`src/rtl/credit_pkg.sv`:
```
// ---------------------------------------------------------------------------
// credit_pkg
//   Shared types and helpers for the credit-based link (sender and receiver).
//   - credit_state_e : sender FSM states (RUN, ERR)
//   - CRED_W_DEFAULT : default credit counter width
//   - credit_next()  : credit arithmetic (avail - dec + inc) with one
//                      headroom bit, so an overflow stays visible
// ---------------------------------------------------------------------------
package credit_pkg;

  typedef enum logic {
    CS_RUN = 1'b0,
    CS_ERR = 1'b1
  } credit_state_e;

  localparam int CRED_W_DEFAULT = 4;

  // The helper works at a fixed generous width. Callers truncate the result
  // to CRED_W+1 bits. The arithmetic is modular, so truncation gives the same
  // value as computing directly in CRED_W+1 bits.
  localparam int CRED_FN_W = 16;

  function automatic logic [CRED_FN_W:0] credit_next(
    input logic [CRED_FN_W-1:0] avail,
    input logic                 dec,
    input logic [CRED_FN_W-1:0] inc
  );
    return {1'b0, avail} - {{CRED_FN_W{1'b0}}, dec} + {1'b0, inc};
  endfunction

endpackage

```
`src/rtl/credit_counter.sv`:
```
// ---------------------------------------------------------------------------
// credit_counter
//   Saturating up/down credit counter with overflow detect. It is shared by
//   the send side and the receive side of the credit link.
//   Ports:
//     clk, rst : clock and synchronous active-high reset (count <= MAX_CREDITS)
//     dec      : consume one credit this cycle
//     inc      : number of credits returned this cycle
//     en       : counter updates only while en=1 (frozen otherwise)
//     count    : current credit count
//     ovf      : combinational; the update this cycle would exceed MAX_CREDITS
// ---------------------------------------------------------------------------
module credit_counter
  import credit_pkg::*;
#(
  parameter int MAX_CREDITS = 8,
  parameter int CRED_W      = CRED_W_DEFAULT
) (
  input  logic              clk,
  input  logic              rst,
  input  logic              dec,
  input  logic [CRED_W-1:0] inc,
  input  logic              en,
  output logic [CRED_W-1:0] count,
  output logic              ovf
);

  localparam logic [CRED_W:0] MAX_W = (CRED_W+1)'(MAX_CREDITS);

  logic [CRED_W-1:0] count_q;
  logic [CRED_W-1:0] count_d;
  logic [CRED_W:0]   next_sum;

  always_comb begin
    next_sum = (CRED_W+1)'(credit_next({{(CRED_FN_W-CRED_W){1'b0}}, count_q},
                                       dec,
                                       {{(CRED_FN_W-CRED_W){1'b0}}, inc}));
    ovf      = en && (next_sum > MAX_W);
    count_d  = count_q;
    if (en) begin
      // On overflow the count pins at full rather than wrapping.
      count_d = ovf ? MAX_W[CRED_W-1:0] : next_sum[CRED_W-1:0];
    end
  end

  always_ff @(posedge clk) begin
    if (rst) begin
      count_q <= MAX_W[CRED_W-1:0];
    end else begin
      count_q <= count_d;
    end
  end

  assign count = count_q;

endmodule

```
`src/rtl/credit_sender.sv`:
```
// ---------------------------------------------------------------------------
// credit_sender
//   Transmit side of a credit-gated link. Upstream words arrive on a
//   valid/ready port. They are forwarded one cycle later on out_valid/out_data.
//   The downstream side has no ready; credits from the receiver gate it.
//   Ports:
//     clk, rst     : clock and synchronous active-high reset
//     in_valid/in_ready/in_data : upstream handshake
//     out_valid/out_data        : downstream strobe and payload (registered)
//     credit_ret   : credits returned by the receiver this cycle
//     credit_avail : current credit count
//     link_idle    : all credits home and nothing on the wire
//     credit_err   : sticky flag, receiver returned more credits than it had
//     dbg_state    : FSM state (0 = RUN, 1 = ERR)
//
// Handshake: a word transfers on a rising edge where in_valid & in_ready.
//   in_ready depends only on registers: it is high in RUN with at least one
//   credit. It never looks at in_valid or credit_ret. A producer may hold
//   in_valid/in_data while in_ready is low. Credits returned in a cycle
//   become usable from the following cycle.
// ---------------------------------------------------------------------------
module credit_sender
  import credit_pkg::*;
#(
  parameter int DATA_WIDTH  = 32,
  parameter int MAX_CREDITS = 8,
  parameter int CRED_W      = CRED_W_DEFAULT
) (
  input  logic                  clk,
  input  logic                  rst,
  input  logic                  in_valid,
  output logic                  in_ready,
  input  logic [DATA_WIDTH-1:0] in_data,
  output logic                  out_valid,
  output logic [DATA_WIDTH-1:0] out_data,
  input  logic [CRED_W-1:0]     credit_ret,
  output logic [CRED_W-1:0]     credit_avail,
  output logic                  link_idle,
  output logic                  credit_err,
  output logic                  dbg_state
);

  localparam logic [CRED_W-1:0] MAX_C = CRED_W'(MAX_CREDITS);

  credit_state_e         state_q;
  logic                  out_valid_q;
  logic [DATA_WIDTH-1:0] out_data_q;
  logic                  credit_err_q;
  logic [CRED_W-1:0]     count;
  logic                  ovf;
  logic                  send;
  logic                  run;

  assign run      = (state_q == CS_RUN);
  assign in_ready = run && (count != '0);
  assign send     = in_valid && in_ready;

  // Counter freezes in ERR, so credit_ret is ignored there.
  credit_counter #(
    .MAX_CREDITS (MAX_CREDITS),
    .CRED_W      (CRED_W)
  ) u_counter (
    .clk   (clk),
    .rst   (rst),
    .dec   (send),
    .inc   (credit_ret),
    .en    (run),
    .count (count),
    .ovf   (ovf)
  );

  always_ff @(posedge clk) begin
    if (rst) begin
      state_q      <= CS_RUN;
      out_valid_q  <= 1'b0;
      out_data_q   <= '0;
      credit_err_q <= 1'b0;
    end else begin
      // The send that triggers an overflow is still forwarded.
      out_valid_q <= send;
      if (send) begin
        out_data_q <= in_data;
      end
      if (ovf) begin
        state_q      <= CS_ERR;
        credit_err_q <= 1'b1;
      end
    end
  end

  assign out_valid    = out_valid_q;
  assign out_data     = out_data_q;
  assign credit_avail = count;
  assign credit_err   = credit_err_q;
  assign link_idle    = (count == MAX_C) && !out_valid_q;
  assign dbg_state    = (state_q == CS_ERR);

endmodule
```
`config.mk`:
```
export PLATFORM = asap7
export DESIGN_NAME = credit_sender
export DESIGN_NICKNAME = d
export VERILOG_FILES = /design/src/rtl/credit_pkg.sv /design/src/rtl/credit_counter.sv /design/src/rtl/credit_sender.sv
export SDC_FILE = /design/constraint.sdc
export NUM_CORES = 1
export LEC_CHECK = 0
export ABC_AREA = 1
export BUFFER_PORTS_ARGS = -buffer_cell BUFx2_ASAP7_75t_R
export CAP_MARGIN = 20
export CORE_ASPECT_RATIO = 1.75
export CORE_MARGIN = 1
export CORE_UTILIZATION = 35
export CORNER = TC
export CTS_CLUSTER_SIZE = 14
export DETAILED_ROUTE_END_ITERATION = 16
export HOLD_SLACK_MARGIN = 15.0
export PLACE_DENSITY_LB_ADDON = 0.05
export SYNTH_ARGS = -nofsm -noshare
export SYNTH_HDL_FRONTEND = slang
export SYNTH_SLANG_ARGS = --single-unit
```
`constraint.sdc`:
```
# times in ps, capacitances in fF
create_clock -name clk -period 506 [get_ports clk]
set_clock_uncertainty 15 [all_clocks]
set_input_delay 126.5 -clock clk [delete_from_list [all_inputs] [get_ports clk]]
set_output_delay 126.5 -clock clk [all_outputs]
set_load 2 [all_outputs]
```
=== Word-level counts from Yosys, hierarchy flattened ===
Index checks and enable logic that the tools add are counted.
W data, S select, Z words.

* Register bits after elaboration: 38
* Bits in latches: 0
* Memory bits (writable): 0
* ROM bits: 0
* Output and inout bits: 41
* Word-level logic and storage cells: 16
* Memories: 0

* Add/subtract/negate cells: 2
* $mul: 0
* Divide/modulo/power cells: 0
* Order comparisons: 1
* Equal/unequal tests: 1
* Shift-type cells: 0
* Muxes and demuxes: 1
* Bitwise logic cells: 1
* Reduce and logical (&&, ||, !) cells: 6

{| class="wikitable"
|+ Operator list
! cell !! count
|-
| $add A5 B4 Y5 || 1
|-
| $gt A5 B4 Y1 const B || 1
|-
| $sub A4 B1 Y5 || 1
|-
| $eq A4 B4 Y1 const B || 1
|-
| $logic_and A1 B1 Y1 || 4
|-
| $mux W4 || 1
|-
| $reduce_bool A4 Y1 || 1
|-
| $logic_not A1 Y1 || 1
|-
| $not A1 Y1 || 1
|}

=== Longest topological paths before layout ===
* Depth in word-level cells: 8
* Gate-level depth with buffers: 14

=== Cells and area by module ===
Synthesis repeated with hierarchy kept, for this count alone.

* Cells, all modules: 275
* Area total of the unflattened synthesis: 37.019 sq um

{| class="wikitable"
|+ Modules (own cells, without submodules)
! module !! times used !! cells each !! area each (sq um) !! seq. area each (sq um)
|-
| credit_sender || 1 || 199 || 28.693 || 9.914
|-
| credit_counter || 1 || 76 || 8.325 || 1.166
|}

=== Least setup slack after synthesis ===
Ideal clock, no wire load.

* Kind: input to register
* From: in in_valid
* To: reg u_counter.count_q[1], in the netlist u_counter.count[1]
* Setup time: 21.0 ps
* Data arrival time: 396.5 ps
* Data required time: 470.0 ps
* Setup slack: 73.5 ps
* Cell stages on the path: 13
* Buffers on the path: 0
* Cells stage by stage: INVx1 > NOR2x2 > NAND2x2 > AOI21x1 > FAx1 > INVx1 > NAND2x1 > AO21x1 > AND2x2 > INVx1 > AOI21x1 > OAI21x1 > AOI21x1

* Cells in the longest elaborated chain, start to end: 6

{| class="wikitable"
|+ RTL lines
! element !! RTL line !! source
|-
| from (decl) || credit_sender.sv:31 || <nowiki>input logic in_valid,</nowiki>
|-
| $logic_and A1 B1 Y1 * || credit_sender.sv:56 || <nowiki>assign send = in_valid && in_ready;</nowiki>
|-
| $sub A4 B1 Y5 * || credit_pkg.sv:28 || <nowiki>return {1'b0, avail} - {{CRED_FN_W{1'b0}}, dec} + {1'b0, inc};</nowiki>
|-
| $add A5 B4 Y5 * || credit_pkg.sv:28 ||
|-
| $gt A5 B4 Y1 || credit_counter.sv:38 || <nowiki>ovf = en && (next_sum > MAX_W);</nowiki>
|-
| $logic_and A1 B1 Y1 || credit_counter.sv:38 ||
|-
| $mux W4 * || credit_counter.sv:42 || <nowiki>count_d = ovf ? MAX_W[CRED_W-1:0] : next_sum[CRED_W-1:0];</nowiki>
|-
| to (signal assigned) || credit_counter.sv:48 || <nowiki>count_q <= MAX_W[CRED_W-1:0];</nowiki>
|-
| to (signal assigned) || credit_counter.sv:50 || <nowiki>count_q <= count_d;</nowiki>
|-
| to (decl) || credit_counter.sv:30 || <nowiki>logic [CRED_W-1:0] count_q;</nowiki>
|}

Mark *: on every way between the ends. The rest lies on a longest branch, timed or not.
A chain may end at the register's enable or synchronous reset.

=== Worst setup path after layout ===
* From: reg u_counter.count_q[0], in the netlist u_counter.count[0]
* To: reg u_counter.count_q[1], in the netlist u_counter.count[1]

* Cells in the longest elaborated chain, start to end: 8

{| class="wikitable"
|+ RTL lines
! element !! RTL line !! source
|-
| $reduce_bool A4 Y1 || credit_sender.sv:55 || <nowiki>assign in_ready = run && (count != '0);</nowiki>
|-
| $logic_and A1 B1 Y1 || credit_sender.sv:55 ||
|-
| $logic_and A1 B1 Y1 || credit_sender.sv:56 ||
|-
| $sub A4 B1 Y5 * || credit_pkg.sv:28 ||
|-
| $add A5 B4 Y5 * || credit_pkg.sv:28 ||
|-
| $gt A5 B4 Y1 || credit_counter.sv:38 ||
|-
| $logic_and A1 B1 Y1 || credit_counter.sv:38 ||
|-
| $mux W4 * || credit_counter.sv:42 ||
|}

Marked as above.

==> impl_results.md <==
- Status: complete, no violations
- Min-delay worst type: reg2reg
- Clock sink count: 38
- Cells along the critical path: NAND2x1, OAI21x1, NOR2x2, NAND2x2, AOI21x1, FAx1, INVx1, NAND2x1, AO21x1, AND2x2, INVx1, AOI21x1, OAI21x1, AOI21x1
- Slew @ Worst Pin: 202 ps
- Min-Delay Path Depth: 2
- Share of cells above drive strength 1: 0.458
- Cts-stage hold buffer count: 0
- HPWL Detailed: 457 um
- H-tree lvl count: 2
- DR WL M4: 47 um
- Area grow syn2layout: 30.4%
- Nets: 334
- Min-delay src: credit_err
- Syn_area_per_cell: 0.123 sq um
- Critical Path Source: u_counter.count[0]
- GR Util All Layers: 0.0666
- Critical R2R Capture: u_counter.count[1]
- Largest net degree at the start of global routing: 35
- Wl on M2: 235 um
- FF-to-FF path depth: 14
- # placed instances: 371
- Top post-synthesis cells by area: DFFHQNx1, OA211x2, OR3x1, INVx1, OAI21x1
- Yosys top cell area share: 0.412
- Clk buf depth: 2
- WHS Endpoint: u_counter.count[3]
- Number of max-cap violations: 0
- Yosys cell types: 21
- Routed Antenna Nets: 0
- # diodes: 0
- Post-synthesis cell area: 26.9 sq um
- Setup CP Type: reg2reg
- Vias per cell: 5.56
- First-iteration detailed-routing DRC count: 19
- Power density cells: 13200 nW/um^2
- Dpl cell area: 34.3 sq um
- Ports: 80
- TritonCTS Buffers: 5
- Fin crit share: 0.830
- Clock transition at the registers of the reported paths: 23 ps
- Fin. max-slew vios: 0
- Max Fclk: 2.38 GHz
- CP max-delay cell: DFFHQNx1
- R2R Setup Slk: 86 ps
- Die area: 117 sq um
- Reg2reg start: u_counter.count[0]
- Most numerous cell on the critical path: AOI21x1
- Fillers: 462
- Final Hold Fails: 0
- Setup crit start kind: register
- WL/cell: 1.63 um
- Drt total wl: 618 um
- CTS tree: built
- Crit path largest cell delay: 73 ps
- Clk Latency, worst-skew pair: 56 ps
- First-pass iteration count of the detailed router: 3
- Buffers on Ports: 79
- Number of nets produced by synthesis: 259
- M3 wire len: 295 um
- Register area share after synthesis: 0.412
- Routed via count: 2106
- Post-layout min period: 420 ps
- Core area: 74.7 sq um
- DRC: 0
- Crit end category: register
- Synth Register Bits: 38
- First-pass GRT wire length: 981 um
- Cell accounting for the most synthesized area: DFFHQNx1
- Resize count post-CTS: 0
- Final GP Congestion: 0.518
- Finished Layout Cells: 379
- Buf+Inv Stages, Crit Path: 2
- Postcts setup bufs: 0
- Unrepaired setup endpoints after global routing: false
- Initial core utilization: 0.360
- Vias in the first global route: 2110
- Syn Inst Count: 219
- Global route total overflow: 0
- Leakage: 28.4 nW
- Max Fanout on Critical Path: 13
- Setup TNS: 0 ps
- Final setup vio count: 0
- Number of synthesis warnings: 1
- Die extent in x: 8.63 um
- CTS Root Cell: BUFx4
- Uppermost layer routed: M5
- Die Height: 13.6 um
- Post-route design area: 35.1 sq um
- Fin util: 0.469
- Worst hold slack: 58.7 ps
- CP top delay family: compound AO/OA/AOI/OAI gates
- CP required: 536 ps
- Arrival time at the worst endpoint: 450 ps
- Cell Rows: 42
- Max transition margin: 0.370
- IR drop worst, VDD: 2.62 mV
-- synth_stat cells (all sizes together) --
cell	count
AND2	2
AND5	1
AO21	2
AOI21	7
BUF	14
DFFHQN	38
FA	1
INV	51
NAND2	10
NAND3	1
NOR2	8
NOR3	2
OA21	1
OA211	32
OAI21	9
OR2	1
OR3	32
XNOR2	2
XOR2	5
-- report_power, final --
part | switching (W) | internal (W)
clock | 0.0000296 | 0.0000226
sequential | 0.0000132 | 0.000141
combinational | 0.000145 | 0.000111
total | 0.000188 | 0.000274
-- how the worst max path moves through the flow --
stage	end	depth (start not counted)
after floorplan	u_counter.count[1]	13
after global placement	u_counter.count[1]	14
after detailed placement	u_counter.count[1]	14
after CTS	u_counter.count[1]	14
after global routing	u_counter.count[1]	14
final	u_counter.count[1]	14
-- sequential cells by signal (all words and copies together), names as in the netlist --
name and count:
out_data 32, u_counter.count 4, out_valid 1, credit_err 1
-- logic make-up (layout without fill, tap and decap cells) --
| family | count (synthesis) | count (layout) | share of synthesized area |
|---|---|---|---|
| buf+inv | 65 | 141 | 0.121 |
| simple gates | 57 | 57 | 0.199 |
| compound gates | 51 | 51 | 0.219 |
| flops | 38 | 38 | 0.412 |
| xor+xnor | 7 | 7 | 0.0418 |
| fa+ha+maj | 1 | 1 | 0.00759 |
-- placed cells by master (no fill, tap or decap), types with 3 or more instances in the layout --
cell type and instances:
BUFx2 81, INVx1 51, DFFHQNx1 38, OR3x1 32, OA211x2 32, NAND2x1 9
OAI21x1 9, AOI21x1 7, NOR2x1 7, XOR2x2 5, BUFx4 5, BUFx3 3
-- layout make-up --
cell class                      count  area, sq um  area share
Clock buffer                        7        0.656      0.0187
Clock inverter                      1       0.0729     0.00208
Inverter                           51         2.23      0.0636
Multi-Input combinational cell    116         12.6       0.358
Sequential cell                    38         11.1       0.316
Tap cell                           84         2.45      0.0699
Timing Repair Buffer               82         6.02       0.172
-- per-layer routing --
layer / vias up / GRT usage
M1: 860 / -
M3: 113 / 0.137
M4: 43 / 0.0270
M6: 0 / 0
M2: 1090 / 0.128
M5: 0 / 0.0336
M7: - / 0
-- worst reg2reg max path, delay by kind of cell (launching register included) --
kind                       cells  stage delay, ps
AOI/OAI and AO/OA              6             158
and+or+nand+nor                5             108
DFF                            1              73
buffers and inverters          2              30
adders and majority gates      1              25
-- per-stage QoR --
stage                     total power [W]  setup slack, ps
after floorplan                  0.000358             73.5
after global placement           0.000417             69.6
after detailed placement         0.000417             67.7
after CTS                        0.000468             84.0
after global routing             0.000482             67.1
final                            0.000463             86.3
No activity file was read; power rests on OpenSTA's default activity.
